This run uses the IHP SG13G2 PDK with a modified .lib file. The gates' delay, capacitance and power values were changed, so the results differ from those of the original IHP SG13G2. The other PDK files (.lef, .gds, wire RC) are unchanged.

**src/rtl/ysyx22041405_pkg.sv**
```systemverilog
// Shared IFU definitions: fetch FSM state encoding and architectural constants.
package ysyx22041405_pkg;

   localparam int unsigned XLEN         = 32;
   localparam logic [31:0] IFU_RESET_PC = 32'h8000_0000;
   localparam logic [31:0] NOP_INST     = 32'h0000_0013;

   typedef enum logic [1:0] {
      S_IDLE = 2'd0,
      S_REQ  = 2'd1,
      S_WAIT = 2'd2,
      S_OUT  = 2'd3
   } ifu_state_e;

endpackage

```
**src/rtl/ysyx22041405_ifu.sv**
```systemverilog
// Instruction fetch unit: one outstanding memory read at a time, with redirect
// handling that discards in-flight or held instructions from the wrong path.
module ysyx22041405_ifu
   import ysyx22041405_pkg::*;
#(
   parameter int unsigned     WIDTH    = XLEN,
   parameter logic [WIDTH-1:0] RESET_PC = WIDTH'(IFU_RESET_PC)
) (
   input  logic             clk,
   input  logic             rst,
   output logic             req_valid,
   output logic [WIDTH-1:0] req_addr,
   input  logic             req_ready,
   input  logic             resp_valid,
   input  logic [WIDTH-1:0] resp_data,
   output logic             inst_valid,
   output logic [WIDTH-1:0] inst,
   output logic [WIDTH-1:0] pc,
   input  logic             inst_ready,
   input  logic             redirect_valid,
   input  logic [WIDTH-1:0] redirect_pc
);

   ifu_state_e       state_q, state_d;
   logic [WIDTH-1:0] fetch_pc_q, fetch_pc_d;
   logic [WIDTH-1:0] inst_q, inst_d;
   logic [WIDTH-1:0] pc_q, pc_d;
   logic             drop_q, drop_d;
   logic             req_valid_q, req_valid_d;
   logic             inst_valid_q, inst_valid_d;
   logic             req_fire;
   logic             out_fire;

   assign req_fire = req_valid_q && req_ready;
   assign out_fire = inst_valid_q && inst_ready;

   always_ff @(posedge clk or posedge rst) begin
      if (rst) state_q <= S_IDLE;
      else     state_q <= state_d;
   end

   always_comb begin
      state_d = state_q;
      case (state_q)
         S_IDLE: state_d = S_REQ;
         S_REQ:  if (req_fire) state_d = S_WAIT;
         // A dropped or redirected response is thrown away and fetching restarts.
         S_WAIT: if (resp_valid) state_d = (drop_q || redirect_valid) ? S_REQ : S_OUT;
         S_OUT:  if (redirect_valid || out_fire) state_d = S_REQ;
         default: state_d = S_IDLE;
      endcase
   end

   always_comb begin
      fetch_pc_d   = fetch_pc_q;
      inst_d       = inst_q;
      pc_d         = pc_q;
      drop_d       = drop_q;
      req_valid_d  = (state_d == S_REQ);
      inst_valid_d = (state_d == S_OUT);
      case (state_q)
         S_REQ: if (req_fire && redirect_valid) drop_d = 1'b1;
         S_WAIT: begin
            if (resp_valid) begin
               drop_d = 1'b0;
               if (!drop_q && !redirect_valid) begin
                  inst_d = resp_data;
                  pc_d   = fetch_pc_q;
               end
            end else if (redirect_valid) begin
               drop_d = 1'b1;
            end
         end
         S_OUT: if (out_fire) fetch_pc_d = pc_q + WIDTH'(4);
         default: ;
      endcase
      // Redirect wins over sequential advance in every state.
      if (redirect_valid) fetch_pc_d = {redirect_pc[WIDTH-1:2], 2'b00};
   end

   always_ff @(posedge clk or posedge rst) begin
      if (rst) begin
         fetch_pc_q   <= RESET_PC;
         inst_q       <= WIDTH'(NOP_INST);
         pc_q         <= RESET_PC;
         drop_q       <= 1'b0;
         req_valid_q  <= 1'b0;
         inst_valid_q <= 1'b0;
      end else begin
         fetch_pc_q   <= fetch_pc_d;
         inst_q       <= inst_d;
         pc_q         <= pc_d;
         drop_q       <= drop_d;
         req_valid_q  <= req_valid_d;
         inst_valid_q <= inst_valid_d;
      end
   end

   assign req_valid  = req_valid_q;
   assign req_addr   = fetch_pc_q;
   assign inst_valid = inst_valid_q;
   assign inst       = inst_q;
   assign pc         = pc_q;

endmodule
```
**config.mk**
```make
export PLATFORM = ihp-sg13g2
export DESIGN_NAME = ysyx22041405_ifu
export DESIGN_NICKNAME = d
export VERILOG_FILES = /design/src/rtl/ysyx22041405_pkg.sv /design/src/rtl/ysyx22041405_ifu.sv
export SDC_FILE = /design/constraint.sdc
export NUM_CORES = 1
export LEC_CHECK = 0
export BUFFER_PORTS_ARGS = -buffer_cell sg13g2_buf_2
export CAP_MARGIN = 20
export CORE_AREA = 20 20 159 265
export CTS_CLUSTER_SIZE = 7
export DETAILED_ROUTE_END_ITERATION = 10
export DIE_AREA = 0 0 179 285
export LIB_FILES = /design/modified/sg13g2_stdcell_typ_1p20V_25C.lib
export SLEW_MARGIN = 20
export SYNTH_ARGS = -nofsm -noshare
export SYNTH_HDL_FRONTEND = slang
export SYNTH_SLANG_ARGS = --single-unit
```
**constraint.sdc**
```tcl
create_clock -name clk -period 2.7 [get_ports clk]
set_input_delay 0.405 -clock clk [delete_from_list [all_inputs] [get_ports clk]]
set_output_delay 0.405 -clock clk [all_outputs]
set_load 0.1 [all_outputs]
```
**ihp-sg13g2_excerpts/config.mk**
```make
# Some lines of ihp-sg13g2/config.mk
# The design's config.mk overrides what is set with ?=.
export DONT_USE_CELLS += \
sg13g2_lgcp_1 \
sg13g2_sighold \
sg13g2_slgcp_1 \
sg13g2_dfrbp_2
export CORE_MARGIN ?= 17.5
export PLACE_DENSITY ?= 0.65
export MIN_ROUTING_LAYER    ?= Metal2
export MAX_ROUTING_LAYER    ?= Metal5
```
**ihp-sg13g2_excerpts/tech.lef**
```lef
# Some lines of ihp-sg13g2/lef/sg13g2_tech.lef
LAYER Metal2
  TYPE ROUTING ;
  DIRECTION VERTICAL ;
  PITCH 0.48 ;
  WIDTH 0.20 ;
END Metal2
LAYER Metal3
  TYPE ROUTING ;
  DIRECTION HORIZONTAL ;
  PITCH 0.42 ;
  WIDTH 0.20 ;
END Metal3
LAYER Metal4
  TYPE ROUTING ;
  DIRECTION VERTICAL ;
  PITCH 0.48 ;
  WIDTH 0.20 ;
END Metal4
LAYER Metal5
  TYPE ROUTING ;
  DIRECTION HORIZONTAL ;
  PITCH 0.42 ;
  WIDTH 0.20 ;
END Metal5
# Some lines of ihp-sg13g2/lef/sg13g2_stdcell.lef
SITE CoreSite
  CLASS CORE ;
  SIZE 0.48 BY 3.78 ;
END CoreSite
```
**ihp-sg13g2_excerpts/setRC.tcl**
```tcl
# Some lines of ihp-sg13g2/setRC.tcl
# kohm/um and pF/um, for estimates until the routed wires are extracted.
set_layer_rc -layer Metal2 -resistance 2.53519E-03 -capacitance 1.69121E-04
set_layer_rc -layer Metal3 -resistance 1.54329E-03 -capacitance 1.82832E-04
set_layer_rc -layer Metal4 -resistance 6.31424E-04 -capacitance 1.66454E-04
set_layer_rc -layer Metal5 -resistance 6.84051E-04 -capacitance 8.57431E-05
set_wire_rc -signal -resistance 2.07259E-03 -capacitance 1.73072E-04
set_wire_rc -clock -resistance 2.48603E-03 -capacitance 1.44812E-04
```
**ihp-sg13g2_excerpts/modified/cells.lib**
```liberty
/* modified .lib: these are not the original PDK's values */
/* Excerpt of the modified library that the flow read. It holds, for a selection of cell families,
   the type with the most instances after synthesis of run 1. Some cells of the worst setup path
   after synthesis of run 1 are included. Some of that path's arcs have their delay table, with only
   the index points near the path's slews and loads. The other tables are samples, cut to their
   first index points. Other cells, attributes and tables are omitted. */
/* /design/modified/sg13g2_stdcell_typ_1p20V_25C.lib (modified) */
library (sg13g2_stdcell_typ_1p20V_25C) {
  delay_model : table_lookup;
  capacitive_load_unit (1,pf);
  leakage_power_unit : "1pW";
  time_unit : "1ns";
  voltage_unit : "1V";
  nom_voltage : 1.2;
  power_lut_template (POWER_7x7ds1) {
    variable_1 : input_transition_time;
    variable_2 : total_output_net_capacitance;
  }
  lu_table_template (TIMING_DELAY_7x7ds1) {
    variable_1 : input_net_transition;
    variable_2 : total_output_net_capacitance;
  }
  power_lut_template (passive_POWER_7x1ds1) {
    variable_1 : input_transition_time;
  }
  cell (sg13g2_a22oi_1) {
    area : 10.8486;
    cell_leakage_power : 65.2665;
    pin (Y) {
      direction : "output";
      function : "!((A1*A2)+(B1*B2))";
      timing () {
        related_pin : "A1";
        timing_sense : negative_unate;
        timing_type : combinational;
        cell_rise (TIMING_DELAY_7x7ds1) {
          index_1 ("0.0186, 0.0966");
          index_2 ("0.001, 0.0234");
          values ( \
            "0.0475863, 0.163284", \
            "0.0721846, 0.192593" \
          );
        }
      }
      internal_power () {
        related_pin : "B2";
        rise_power (POWER_7x7ds1) {
          index_1 ("0.0186, 0.0966");
          index_2 ("0.001, 0.0234");
          values ( \
            "0.00205639, 0.00225057", \
            "0.00184595, 0.00207088" \
          );
        }
      }
    }
    pin (A1) {
      direction : "input";
      capacitance : 0.00325879;
    }
    pin (A2) {
      direction : "input";
      capacitance : 0.00325047;
    }
    pin (B1) {
      direction : "input";
      capacitance : 0.00318976;
    }
    pin (B2) {
      direction : "input";
      capacitance : 0.00316616;
    }
  }
  cell (sg13g2_and2_1) {
    area : 9.072;
    cell_leakage_power : 52.2918;
    pin (X) {
      direction : "output";
      function : "(A*B)";
      timing () {
        related_pin : "A";
        timing_sense : positive_unate;
        timing_type : combinational;
        cell_rise (TIMING_DELAY_7x7ds1) {
          index_1 ("0.0186, 0.0966, 0.174");
          index_2 ("0.001, 0.0234");
          values ( \
            "0.0662975, 0.135082", \
            "0.0984872, 0.168245", \
            "0.119611, 0.190195" \
          );
        }
      }
    }
    pin (A) {
      direction : "input";
      capacitance : 0.00251713;
    }
    pin (B) {
      direction : "input";
      capacitance : 0.00251076;
    }
  }
  cell (sg13g2_buf_2) {
    area : 9.072;
    cell_leakage_power : 119.82;
    pin (X) {
      direction : "output";
      function : "A";
    }
    pin (A) {
      direction : "input";
      capacitance : 0.00201683;
    }
  }
  cell (sg13g2_buf_4) {
    area : 14.5152;
    pin (X) {
      direction : "output";
      function : "A";
      timing () {
        related_pin : "A";
        timing_sense : positive_unate;
        timing_type : combinational;
        cell_rise (TIMING_DELAY_7x7ds1) {
          index_1 ("0.3294, 0.6408");
          index_2 ("0.001, 0.0936, 0.156");
          values ( \
            "0.132071, 0.192159, 0.222349", \
            "0.177783, 0.243968, 0.274895" \
          );
        }
      }
    }
    pin (A) {
      direction : "input";
      capacitance : 0.00285066;
    }
  }
  cell (sg13g2_dfrbpq_1) {
    area : 48.9888;
    cell_leakage_power : 234.837;
    pin (Q) {
      direction : "output";
      function : "IQ";
      timing () {
        related_pin : "CLK";
        timing_sense : non_unate;
        timing_type : rising_edge;
        cell_rise (TIMING_DELAY_7x7ds1) {
          index_1 ("0.0186, 0.0966");
          index_2 ("0.0648, 0.108");
          values ( \
            "0.323272, 0.438033", \
            "0.35966, 0.474496" \
          );
        }
      }
    }
    pin (CLK) {
      direction : "input";
      capacitance : 0.00229883;
      internal_power () {
        rise_power (passive_POWER_7x1ds1) {
          index_1 ("0.0186, 0.0966");
          values ( \
            "0.00773276, 0.00746235" \
          );
        }
      }
    }
    pin (D) {
      direction : "input";
      capacitance : 0.00117828;
    }
    pin (RESET_B) {
      direction : "input";
      capacitance : 0.00422193;
    }
    ff (IQ,IQN) {
      clear : "RESET_B'";
      clocked_on : "CLK";
      next_state : "D";
    }
  }
  cell (sg13g2_inv_1) {
    area : 5.4432;
    cell_leakage_power : 40.322;
    pin (Y) {
      direction : "output";
      function : "!(A)";
      timing () {
        related_pin : "A";
        timing_sense : negative_unate;
        timing_type : combinational;
        cell_rise (TIMING_DELAY_7x7ds1) {
          index_1 ("0.0186, 0.0966");
          index_2 ("0.001, 0.0234, 0.039");
          values ( \
            "0.020976, 0.0865948, 0.1307", \
            "0.0406301, 0.129927, 0.175789" \
          );
        }
      }
    }
    pin (A) {
      direction : "input";
      capacitance : 0.00215059;
    }
  }
  cell (sg13g2_mux2_1) {
    area : 18.144;
    cell_leakage_power : 115.779;
    pin (X) {
      direction : "output";
      function : "(!S*A0)+(S*A1)";
      timing () {
        related_pin : "A0";
        timing_sense : positive_unate;
        timing_type : combinational;
        cell_rise (TIMING_DELAY_7x7ds1) {
          index_1 ("0.0186, 0.0966, 0.174");
          index_2 ("0.001, 0.0234");
          values ( \
            "0.0987584, 0.187037", \
            "0.143152, 0.231846", \
            "0.173361, 0.263172" \
          );
        }
      }
      internal_power () {
        related_pin : "S";
        rise_power (POWER_7x7ds1) {
          index_1 ("0.0186, 0.0966, 0.174");
          index_2 ("0.001, 0.0234");
          values ( \
            "0.00608144, 0.00633644", \
            "0.00602024, 0.00626231", \
            "0.00599933, 0.00619397" \
          );
        }
      }
    }
    pin (A0) {
      direction : "input";
      capacitance : 0.00291958;
    }
    pin (A1) {
      direction : "input";
      capacitance : 0.00302884;
    }
    pin (S) {
      direction : "input";
      capacitance : 0.00530283;
    }
  }
  cell (sg13g2_nand3_1) {
    area : 9.072;
    cell_leakage_power : 63.6449;
    pin (Y) {
      direction : "output";
      function : "!(A*B*C)";
    }
    pin (A) {
      direction : "input";
      capacitance : 0.00241901;
    }
    pin (B) {
      direction : "input";
      capacitance : 0.00252797;
    }
    pin (C) {
      direction : "input";
      capacitance : 0.0025025;
    }
  }
  cell (sg13g2_nand4_1) {
    area : 10.8864;
    pin (Y) {
      direction : "output";
      function : "!(A*B*C*D)";
      timing () {
        related_pin : "A";
        timing_sense : negative_unate;
        timing_type : combinational;
        cell_fall (TIMING_DELAY_7x7ds1) {
          index_1 ("0.0186, 0.0966");
          index_2 ("0.001, 0.0234");
          values ( \
            "0.0439995, 0.181882", \
            "0.0641285, 0.207516" \
          );
        }
      }
      timing () {
        related_pin : "C";
        timing_sense : negative_unate;
        timing_type : combinational;
        cell_rise (TIMING_DELAY_7x7ds1) {
          index_1 ("0.0186, 0.0966, 0.174");
          index_2 ("0.001, 0.0234");
          values ( \
            "0.0257308, 0.0753626", \
            "0.0498113, 0.109026", \
            "0.0637639, 0.136574" \
          );
        }
      }
    }
    pin (A) {
      direction : "input";
      capacitance : 0.00241167;
    }
    pin (B) {
      direction : "input";
      capacitance : 0.00252869;
    }
    pin (C) {
      direction : "input";
      capacitance : 0.00254442;
    }
    pin (D) {
      direction : "input";
      capacitance : 0.00251945;
    }
  }
  cell (sg13g2_nor3_1) {
    area : 9.072;
    cell_leakage_power : 44.6895;
    pin (Y) {
      direction : "output";
      function : "!(A+B+C)";
      timing () {
        related_pin : "A";
        timing_sense : negative_unate;
        timing_type : combinational;
        cell_rise (TIMING_DELAY_7x7ds1) {
          index_1 ("0.0186, 0.0966, 0.174");
          index_2 ("0.001, 0.0234, 0.039");
          values ( \
            "0.0759989, 0.272846, 0.408021", \
            "0.101317, 0.299954, 0.435552", \
            "0.116692, 0.321436, 0.457246" \
          );
        }
      }
    }
    pin (A) {
      direction : "input";
      capacitance : 0.00304109;
    }
    pin (B) {
      direction : "input";
      capacitance : 0.00305248;
    }
    pin (C) {
      direction : "input";
      capacitance : 0.00292775;
    }
  }
  cell (sg13g2_o21ai_1) {
    area : 9.072;
    cell_leakage_power : 55.7216;
    pin (Y) {
      direction : "output";
      function : "!((A1+A2)*B1)";
      timing () {
        related_pin : "A1";
        timing_sense : negative_unate;
        timing_type : combinational;
        cell_rise (TIMING_DELAY_7x7ds1) {
          index_1 ("0.0186, 0.0966, 0.174");
          index_2 ("0.001, 0.0234, 0.039");
          values ( \
            "0.0842203, 0.28177, 0.41704", \
            "0.120139, 0.3226, 0.458227", \
            "0.143494, 0.357544, 0.493667" \
          );
        }
      }
    }
    pin (A1) {
      direction : "input";
      capacitance : 0.00256238;
    }
    pin (A2) {
      direction : "input";
      capacitance : 0.00253886;
    }
    pin (B1) {
      direction : "input";
      capacitance : 0.00243932;
    }
  }
  cell (sg13g2_or4_1) {
    area : 14.5152;
    cell_leakage_power : 62.0545;
    pin (X) {
      direction : "output";
      function : "(A+B+C+D)";
      timing () {
        related_pin : "B";
        timing_sense : positive_unate;
        timing_type : combinational;
        cell_fall (TIMING_DELAY_7x7ds1) {
          index_1 ("0.0186, 0.0966, 0.174, 0.3294");
          index_2 ("0.001, 0.0234, 0.039");
          values ( \
            "0.232096, 0.34337, 0.396154", \
            "0.266049, 0.377524, 0.43054", \
            "0.291401, 0.403657, 0.456973", \
            "0.330735, 0.446761, 0.500906" \
          );
        }
      }
      timing () {
        related_pin : "C";
        timing_sense : positive_unate;
        timing_type : combinational;
        cell_fall (TIMING_DELAY_7x7ds1) {
          index_1 ("0.0186, 0.0966");
          index_2 ("0.001, 0.0234, 0.039");
          values ( \
            "0.212785, 0.323683, 0.37718", \
            "0.245587, 0.357303, 0.410583" \
          );
        }
      }
    }
    pin (A) {
      direction : "input";
      capacitance : 0.00191501;
    }
    pin (B) {
      direction : "input";
      capacitance : 0.00184789;
    }
    pin (C) {
      direction : "input";
      capacitance : 0.00182365;
    }
    pin (D) {
      direction : "input";
      capacitance : 0.00176289;
    }
  }
  cell (sg13g2_xor2_1) {
    area : 14.5152;
    cell_leakage_power : 131.22;
    pin (X) {
      direction : "output";
      function : "(A^B)";
      timing () {
        related_pin : "A";
        timing_sense : non_unate;
        timing_type : combinational;
        cell_rise (TIMING_DELAY_7x7ds1) {
          index_1 ("0.0186, 0.0966, 0.174");
          index_2 ("0.001, 0.0234, 0.039");
          values ( \
            "0.0411083, 0.133467, 0.196723", \
            "0.0611377, 0.156637, 0.220099", \
            "0.073395, 0.176141, 0.240134" \
          );
        }
      }
    }
    pin (A) {
      direction : "input";
      capacitance : 0.00568782;
    }
    pin (B) {
      direction : "input";
      capacitance : 0.00508425;
    }
  }
}
```
The following results are with the modified .lib, not the original.
* Cells and area after synthesis of run 1, for the excerpt's cell types
** Cells by type
- dfrbpq_1 :: number 101, area 4947.9 um^2
- mux2_1 :: number 59, area 1070.5 um^2
- o21ai_1 :: number 36, area 326.6 um^2
- a22oi_1 :: number 31, area 336.3 um^2
- inv_1 :: number 29, area 157.9 um^2
- nand3_1 :: number 25, area 226.8 um^2
- nand4_1 :: number 22, area 239.5 um^2
- nor3_1 :: number 18, area 163.3 um^2
- buf_2 :: number 17, area 154.2 um^2
- or4_1 :: number 13, area 188.7 um^2
- buf_4 :: number 10, area 145.2 um^2
- xor2_1 :: number 8, area 116.1 um^2
- and2_1 :: number 6, area 54.4 um^2
- other types (16) :: number 66, area 789.3 um^2
- total :: number 441, area 8916.6 um^2

* Slew, load and delay along the worst setup path after synthesis of run 1
Ideal clock, no wire load.
** Launch
- Path type :: reg2reg
- Clock arrival at the launching flip-flop :: 0.0000 ns
** Arcs
- dfrbpq_1 :: arc CLK -> Q, edge in and out rise -> rise, input transition 0.0000 ns, output load 0.1030 pF, arc delay 0.4160 ns
- buf_4 :: arc A -> X, edge in and out rise -> rise, input transition 0.4052 ns, output load 0.0170 pF, arc delay 0.1538 ns
- nand4_1 :: arc A -> Y, edge in and out rise -> fall, input transition 0.0366 ns, output load 0.0047 pF, arc delay 0.0714 ns
- or4_1 :: arc B -> X, edge in and out fall -> fall, input transition 0.1006 ns, output load 0.0027 pF, arc delay 0.2760 ns
- buf_4 :: arc A -> X, edge in and out fall -> fall, input transition 0.0530 ns, output load 0.0124 pF, arc delay 0.0617 ns
- or4_1 :: arc C -> X, edge in and out fall -> fall, input transition 0.0183 ns, output load 0.0024 pF, arc delay 0.2199 ns
- nand4_1 :: arc C -> Y, edge in and out fall -> rise, input transition 0.0517 ns, output load 0.0012 pF, arc delay 0.0364 ns
** End of the path
- Arrival :: 1.2351 ns
- Required time :: 2.5855 ns
- Slack :: 1.3504 ns

The following results are with the modified .lib, not the original.
==> results of run 1 <==
-- cells by family (layout without fill, tap and decap cells) --
family | Yosys count | in the layout | share of synthesized area [%]
mux | 60 | 60 | 12.23
flops | 101 | 101 | 55.49
compound gates | 68 | 68 | 7.597
buf+inv | 80 | 269 | 8.913
xor+xnor | 13 | 13 | 2.116
simple gates | 119 | 119 | 13.65
-- cell type report --
cell class	instances	area (um2)
sequential	101	4948
timing repair buffer	212	1840
clock buffer	17	749.3
inverter	29	157.9
clock inverter	11	59.88
multi-input combinational	260	3175
fill	2181	22630
-- flip-flops by register name, indices dropped and copies added (netlist names) --
| name | cells |
|---|---|
| inst | 32 |
| req_addr | 32 |
| req_valid | 1 |
| drop_q | 1 |
| inst_valid | 1 |
| pc | 32 |
| state_q | 2 |
-- power groups by stage --
stage | Clock, mW | Sequential [mW] | Combinational, mW
2_1_floorplan | 0 | 3.58 | 0.513
3_3_place_gp | 0 | 2.16 | 2.29
3_5_place_dp | 0 | 2.17 | 2.30
4_1_cts | 1.17 | 2.17 | 2.30
5_1_grt | 1.22 | 2.22 | 2.36
6_report | 1.14 | 2.16 | 2.27
-- stage by stage --
| step | instance area, um2 | total power [mW] | setup slack (ns) |
|---|---|---|---|
| 2_1_floorplan | 8918 | 4.089 | 0.6260 |
| 3_5_place_dp | 10120 | 4.472 | 1.124 |
| 5_1_grt | 10930 | 5.810 | 1.129 |
| 4_1_cts | 10930 | 5.644 | 1.241 |
| 3_3_place_gp | 10120 | 4.451 | 1.136 |
| 6_report | 10930 | 5.574 | 1.224 |
-- layout by cell type (no fill, tap or decap), types with 5 or more instances in the layout --
cell type    n
nand3_1     25
and2_1       6
xor2_1       8
nand4_1     22
xnor2_1      5
buf_16      16
buf_2      166
a22oi_1     31
nand2_1     16
mux2_1      59
nor3_1      18
dfrbpq_1   101
inv_1       40
o21ai_1     36
or4_1       13
buf_1       46
and4_1       5
-- final timing paths --
check | slack [ns] | startpoint | end
hold / removal | 0.26 | drop_q | drop_q
max in group asynchronous | 1.56 | rst | req_addr[13]
setup reg to reg | 1.22 | pc[3] | req_addr[17]
min in group asynchronous | 0.51 | rst | inst[9]
setup / recovery | 1.22 | pc[3] | req_addr[17]
hold reg to reg | 0.26 | drop_q | drop_q
-- worst max-delay path: stages, from the launching register on --
cell and delay [ns]:
dfrbpq_1 0.25, and4_1 0.32, buf_1 0.12, nand4_1 0.27, or4_2 0.37, nand3_1 0.04
-- metal layers --
metal	wire, um	vias up
Metal4	606	0
Metal5	0	-
Metal1	-	2029
Metal3	9371	76
Metal2	11180	1722
==> qor.csv, run 1 <==
metric;value;unit
run status;complete, but fails checks;
failing checks;max-fanout violations;
initial antenna violation count;0;
Post-synth top flop;dfrbpq_1;
critical-path maximum fanout;7;
first-pass GRT wire length;30.47;mm
Area Growth Syn to Fin;22.56;%
Starting DRT DRC Count;154;
Reg power frac;38.8;%
Ys Warns;1;
clk sinks;101;
min Tclk post-route;1.476;ns
vias in the first global route;3944;
area leader, netlist;dfrbpq_1;
fin nets;691;
Worst Path Class, Setup;reg -> reg;
global route overflow;0;
CTS tree;done;
Combinational Power Share;40.8;%
antenna fix cells;0;
cts hold-fix bufs;0;
endpoints failing hold;0;
crit end category;flop;
Metal2 Use GR;14.45;%
die height;285;um
drt pass-1 iters;4;
Post-DP HPWL;16.97;mm
Worst VDD drop;3.870;mV
final setup vio count;0;
Num CTS Buffers;17;
core area;33560;um2
row cnt;64;
Vias/cell;6.075;
RSZ-0062 raised after global routing;no;
f_max;677.5;MHz
Metal4 Use GR;0.07854;%
Max Cap Viol;0;
Setup Skew;0.003138;ns
setup TNS;0;ns
worst-case clock buffer depth;2;
Seq/Total Area, Yosys;55.49;%
I/O pins;168;
flops & latches, synth;101;
drt drc;0;
sw power;2.562;mW
Hold Crit Depth;2;
largest net degree at the start of global routing;17;
drt wl/cell;33.59;um
Final GP Congestion;0.5257;
H-tree depth;4;
root buffer cell;buf_8;
most common cell in the synthesized netlist;dfrbpq_1;
die width;179;um
Via Count;3827;
top post-synthesis cells by area;dfrbpq_1 (55%), mux2_1 (12%), a22oi_1 (3.8%), o21ai_1 (3.7%), nand4_1 (2.7%);
Leakage Power;1107;nW
Worst EP required;2.77;ns
well-tap cell count;0;
Critical Path Start Type;flop;
Avg Inst Size Synth;20.22;um2
Distinct cells, synth;29;
post_cts resized;0;
global routing's busiest layer;Metal2;
Worst-path clk slew;0.02;ns
Post-CTS Setup Bufs;0;
Clock Latency Late Sink;0.18;ns
pins over their fanout limit;1;
Hold Slack;0.2624;ns
post-synth top area share;55.49;%
placed cell count;602;
layout cell share with drive strength beyond 1;29.52;%
Clk network pwr share;20.4;%
Metal3 usage;8.413;%
post-route ant nets;0;
Non-Filler Instances;630;
hold crit path type;reg -> reg;
worst rel slew slack;87.47;%
final WL;21.16;mm
Pwr Density;510.0;nW/um2
switch share;45.96;%
PortBufs;165;
Internal;3.011;mW
top post-synthesis cells by count;dfrbpq_1 (101), mux2_1 (59), o21ai_1 (36), a22oi_1 (31), inv_1 (29);
fin. max-slew vios;0;
Reg2Reg Depth;5;
Worst EP arrival;1.55;ns
Cell Area, Synth;8918;um2
worst-margin pin slew;0.3141;ns
Die ar.;51020;um2
syn_nets;511;
Post-Synthesis Cells;441;
Starting Density;26.57;%
GRT Total Usage;5.584;%
fraction of the cycle the final worst path needs;54.67;%
fin util;32.57;%
Power figures use the tool's default switching activity.
==> inputs of run 2 (changes only) <==
Clock period 2.7 ns to 1.4 ns, I/O delays scaled along.
The following results are with the modified .lib, not the original.
==> run 2 against run 1 <==
  * The flow still finishes with violations (max-fanout violations)
  * Worst hold slack got worse by 0.098 ns
  * Register-to-register slack got worse by 1.1 ns
  * Non-clock buffer count increased by 23
  * Die area unchanged
  * Power increased by 94%
  * Largest cell class unchanged
==> qor.csv, run 2 (synthesized netlist as in run 1, its figures left out) <==
metric;value;unit;change
Worst EP arrival;1.32;ns;-0.23 ns
Vias/cell;6.112;;+0.61%
RSZ-0062 raised after global routing;no;;
most frequent cells in the layout;buf_2 (171), dfrbpq_1 (101), buf_1 (64), mux2_1 (59), inv_1 (39);;
worst-case clock buffer depth;2;;unchanged
antenna fix cells;0;;unchanged
I/O pins;168;;unchanged
CTS tree;done;;
setup TNS;0;ns;unchanged
crit path buf inv count;0;;-1
Starting Density;26.57;%;unchanged
die height;285;um;unchanged
fin. max-slew vios;0;;unchanged
worst rel slew slack;90.92;%;+3.4 points
worst-margin pin slew;0.2278;ns;-0.08629 ns
Final GP Congestion;0.5365;;+2.1%
well-tap cell count;0;;unchanged
commonest non-fill, non-tap cell in the layout;buf_2;;
pins over their fanout limit;1;;unchanged
clk sinks;101;;unchanged
H-tree depth;4;;unchanged
Max Used Layer;Metal4;;
initial antenna violation count;0;;unchanged
core area;33560;um2;unchanged
fraction of the cycle the final worst path needs;89.68;%;+35 points
Leakage Power;1095;nW;-1.1%
CP max-delay cell;or4_1;;
Starting DRT DRC Count;215;;+40%
first-pass GRT wire length;31.85;mm;+4.5%
Die ar.;51020;um2;unchanged
crit end category;flop;;
final WL;21.97;mm;+3.8%
Area Growth Syn to Fin;24.56;%;
post_cts resized;0;;unchanged
layout cell share with drive strength beyond 1;29.40;%;-0.12 points
root buffer cell;buf_8;;
Post-DP HPWL;17.72;mm;+4.4%
critical path, cell by cell;nand4_1 -> or4_1 -> or4_1 -> nand4_1;;
drt wl/cell;33.65;um;+0.17%
CP max stage delay;0.42;ns;+0.05 ns
Max Cap Viol;0;;unchanged
Worst EP required;1.46;ns;-1.31 ns
Metal2 Wirelength;11.51;mm;+2.9%
Num CTS Buffers;17;;unchanged
Metal4 wire length;828;um;+37%
f_max;796.5;MHz;+18%
drt drc;0;;unchanged
Via Count;3991;;+4.3%
drt pass-1 iters;4;;unchanged
run status;complete, but fails checks;;
Worst VDD drop;7.385;mV;+91%
Largest delay share family, worst path;simple AND/OR/NAND/NOR gates;;
Clock Latency Late Sink;0.18;ns;about the same
Metal3 routed WL;9.630;mm;+2.8%
GRT Total Usage;5.784;%;+0.20 points
fin util;33.10;%;+0.53 points
critical-path maximum fanout;6;;-1
Setup Skew;0.003134;ns;-0.000003820 ns
cts hold-fix bufs;0;;unchanged
endpoints failing hold;0;;unchanged
Pwr Density;973.5;nW/um2;+91%
final setup vio count;0;;unchanged
Worst-path clk slew;0.02;ns;about the same
row cnt;64;;unchanged
largest net degree at the start of global routing;17;;unchanged
post-route ant nets;0;;unchanged
Critical Path Start Type;flop;;
Post-CTS Setup Bufs;0;;unchanged
hold crit path type;in -> reg;;
PortBufs;165;;unchanged
global route overflow;0;;unchanged
die width;179;um;unchanged
failing checks;max-fanout violations;;
Worst Path Class, Setup;reg -> reg;;
min Tclk post-route;1.256;ns;-0.2205 ns
fin nets;714;;+3.3%
vias in the first global route;4106;;+4.1%
==> run 2: metrics by stage <==
| step | power (mW) | worst slack [ns] | instance area, um2 | std cells | hold slack [ns] |
|---|---|---|---|---|---|
| 3_5_place_dp | 8.686 | 0.1675 | 10300 | 625 | 0.2618 |
| 2_1_floorplan | 7.878 | 0.05038 | 8920 | 441 | 0.2462 |
| 4_1_cts | 10.96 | 0.1344 | 11110 | 653 | 0.1469 |
| 3_3_place_gp | 8.656 | 0.1828 | 10300 | 625 | 0.2536 |
| 5_1_grt | 11.27 | 0.05442 | 11110 | 653 | 0.1384 |
| 6_report | 10.81 | 0.1444 | 11110 | 653 | 0.1644 |
==> run 2: final timing paths <==
check	start	end	slack, ns	cells after the start
max	pc[18]	req_addr[30]	0.14	4
min	resp_data[0]	inst[0]	0.16	2
max reg2reg	pc[18]	req_addr[30]	0.14	4
min reg2reg	inst[0]	inst[0]	0.27	2
max in group asynchronous	rst	inst[29]	0.78	5
min in group asynchronous	rst	req_addr[31]	0.34	3
==> run 2: worst reg2reg max path: cells and delay by family, from the launching register on <==
family / cells / stage delay, ns
flops: 1 / 0.22
simple gates: 4 / 0.92
==> run 2: cell type report <==
| cell class | instances | area (um2) |
|---|---|---|
| Fill cell | 2202 | 22450 |
| Clock buffer | 17 | 749.3 |
| Timing Repair Buffer | 235 | 2016 |
| Clock inverter | 11 | 59.88 |
| Inverter | 29 | 159.7 |
| Sequential cell | 101 | 4948 |
| Multi-Input combinational cell | 260 | 3175 |
==> run 2: report_power, final <==
part	switching [mW]	internal (mW)	total (mW)
combinational	3.74	0.784	4.52
sequential	0.454	3.64	4.10
clock	0.782	1.41	2.19
total	4.98	5.84	10.8
==> run 2: layer usage <==
| layer | global-route usage (%) | vias to the layer above |
|---|---|---|
| Metal5 | 0 | - |
| Metal4 | 0.1571 | 0 |
| Metal3 | 8.704 | 96 |
| Metal2 | 14.91 | 1822 |
| Metal1 | - | 2073 |
==> inputs of run 3 (changes only) <==
Settings changed: CORE_AREA 20 20 159 265 to 20 20 256 165, DIE_AREA 0 0 179 285 to 0 0 276 185.
The following results are with the modified .lib, not the original.
==> run 3 against run 2 <==
  * The run still ends with max-fanout violations unresolved
  * Setup slack improved by 0.046 ns
  * Sequential share of layout area rose by 0.15 points
  * Clock skew rose by 0.00098 ns
  * Fmax rose by 3.8%
  * Count of clock-buffer cells in the layout did not move
  * Final area fell by 0.34%
  * Die area barely moved
  * Global-route usage fell by 0.16 points
  * Critical path type unchanged
  * Largest cell class unchanged
==> qor.csv, run 3 (synthesized netlist as in run 1, its figures left out) <==
metric;value;unit;change
run status;complete, but fails checks;;
failing checks;max-fanout violations;;
fraction of the cycle the final worst path needs;86.41;%;-3.3 points
GRT Total Usage;5.625;%;-0.16 points
largest net degree at the start of global routing;17;;unchanged
Die ar.;51060;um2;about the same
Worst-path clk slew;0.02;ns;about the same
hold crit path type;in -> reg;;
clk sinks;101;;unchanged
drt pass-1 iters;4;;unchanged
Worst VDD drop;11.97;mV;+62%
f_max;826.6;MHz;+3.8%
CTS tree;done;;
drt drc;0;;unchanged
RSZ-0062 raised after global routing;no;;
drt wl/cell;33.97;um;+0.96%
most used cell, CP;nand4_1;;
Critical Path Start Type;flop;;
Worst EP arrival;1.27;ns;-0.05 ns
worst-margin pin slew;0.2211;ns;-0.006712 ns
core area;32960;um2;-1.8%
row cnt;37;;-42%
Worst EP required;1.46;ns;about the same
Max Cap Viol;0;;unchanged
Clock Latency Late Sink;0.18;ns;about the same
crit end category;flop;;
vias in the first global route;4260;;+3.8%
Crit path depth;4;;unchanged
worst rel slew slack;91.18;%;+0.27 points
Hold Crit Depth;2;;unchanged
# fillers;2167;;-1.6%
Final GP Congestion;0.5535;;+3.2%
post_cts resized;0;;unchanged
layout cell share with drive strength beyond 1;28.81;%;-0.59 points
Non-Filler Instances;649;;-0.61%
Largest delay share family, worst path;simple AND/OR/NAND/NOR gates;;
most frequent cells in the layout;buf_2 (166), dfrbpq_1 (101), buf_1 (65), mux2_1 (59), inv_1 (39);;
Hold Slack;0.1636;ns;-0.0007920 ns
global route overflow;0;;unchanged
pins over their fanout limit;1;;unchanged
CP max stage delay;0.31;ns;-0.11 ns
H-tree depth;4;;unchanged
PortBufs;165;;unchanged
crit path buf inv count;0;;unchanged
Worst Path Class, Setup;reg -> reg;;
initial antenna violation count;0;;unchanged
Post-CTS Setup Bufs;0;;unchanged
antenna fix cells;0;;unchanged
Setup Skew;0.004109;ns;+0.0009750 ns
root buffer cell;buf_8;;
min Tclk post-route;1.210;ns;-0.04577 ns
Vias/cell;5.974;;-2.3%
well-tap cell count;0;;unchanged
cts hold-fix bufs;0;;unchanged
Via Count;3877;;-2.9%
first-pass GRT wire length;32.27;mm;+1.3%
Starting Density;27.05;%;+0.48 points
die height;185;um;-35%
die width;276;um;+54%
fin nets;710;;-0.56%
Post-DP HPWL;17.93;mm;+1.2%
placed cell count;621;;-0.64%
Area Growth Syn to Fin;24.13;%;
worst-case clock buffer depth;2;;unchanged
commonest non-fill, non-tap cell in the layout;buf_2;;
critical-path maximum fanout;8;;+2
Reg2Reg Depth;4;;unchanged
final setup vio count;0;;unchanged
Num CTS Buffers;17;;unchanged
fin. max-slew vios;0;;unchanged
final WL;22.05;mm;+0.34%
Pwr Density;977.0;nW/um2;+0.36%
setup TNS;0;ns;unchanged
post-route ant nets;0;;unchanged
Leakage Power;1067;nW;-2.6%
critical path, cell by cell;and4_1 -> nand4_1 -> or4_1 -> nand4_1;;
endpoints failing hold;0;;unchanged
I/O pins;168;;unchanged
CP max-delay cell;or4_1;;
Starting DRT DRC Count;200;;-7.0%
==> run 3: routing by layer <==
layer,GRT usage (%),vias to the layer above,wire length [um],share of wire (%)
Metal5,0,-,8,0.036
Metal4,0,4,118,0.54
Metal3,9.979,29,10580,48
Metal2,12.83,1784,11340,51
Metal1,-,2060,-,-
==> run 3: power breakdown <==
group / total [mW] / switching, mW / internal [mW]
Combinational: 4.51 / 3.73 / 0.780
Clock: 2.19 / 0.778 / 1.41
Sequential: 4.11 / 0.470 / 3.64
Total: 10.8 / 4.98 / 5.83
==> run 3: layout make-up <==
cell class                      instances  area, um2  area share, %
Multi-Input combinational cell        260       3175          28.68
Clock inverter                         11      59.88         0.5409
Sequential cell                       101       4948          44.70
Clock buffer                           17      749.3          6.769
Timing Repair Buffer                  231       1978          17.87
Inverter                               29      159.7          1.442
==> run 3: final timing paths <==
| check | start | to | slack (ns) |
|---|---|---|---|
| worst max-delay path | pc[4] | req_addr[30] | 0.19 |
| max in group asynchronous | rst | pc[31] | 0.76 |
| worst max register to register | pc[4] | req_addr[30] | 0.19 |
| min in group asynchronous | rst | inst[22] | 0.27 |
| worst min register to register | pc[31] | pc[31] | 0.26 |
| worst min-delay path | resp_data[1] | inst[1] | 0.16 |
==> run 3: worst register-to-register path, stage delays in order (launching register included) <==
cell	delay [ns]
dfrbpq_1	0.23
and4_1	0.29
nand4_1	0.22
or4_1	0.31
nand4_1	0.04
==> run 3: stage by stage <==
step	utilization (%)	instance area, um2	total power [mW]	worst slack [ns]
2_1_floorplan	-	8920	7.878	0.05038
3_3_place_gp	31.13	10260	8.670	0.1986
3_5_place_dp	31.13	10260	8.697	0.1897
4_1_cts	33.58	11070	10.94	0.1824
5_1_grt	33.58	11070	11.26	0.1144
6_report	33.58	11070	10.82	0.1902
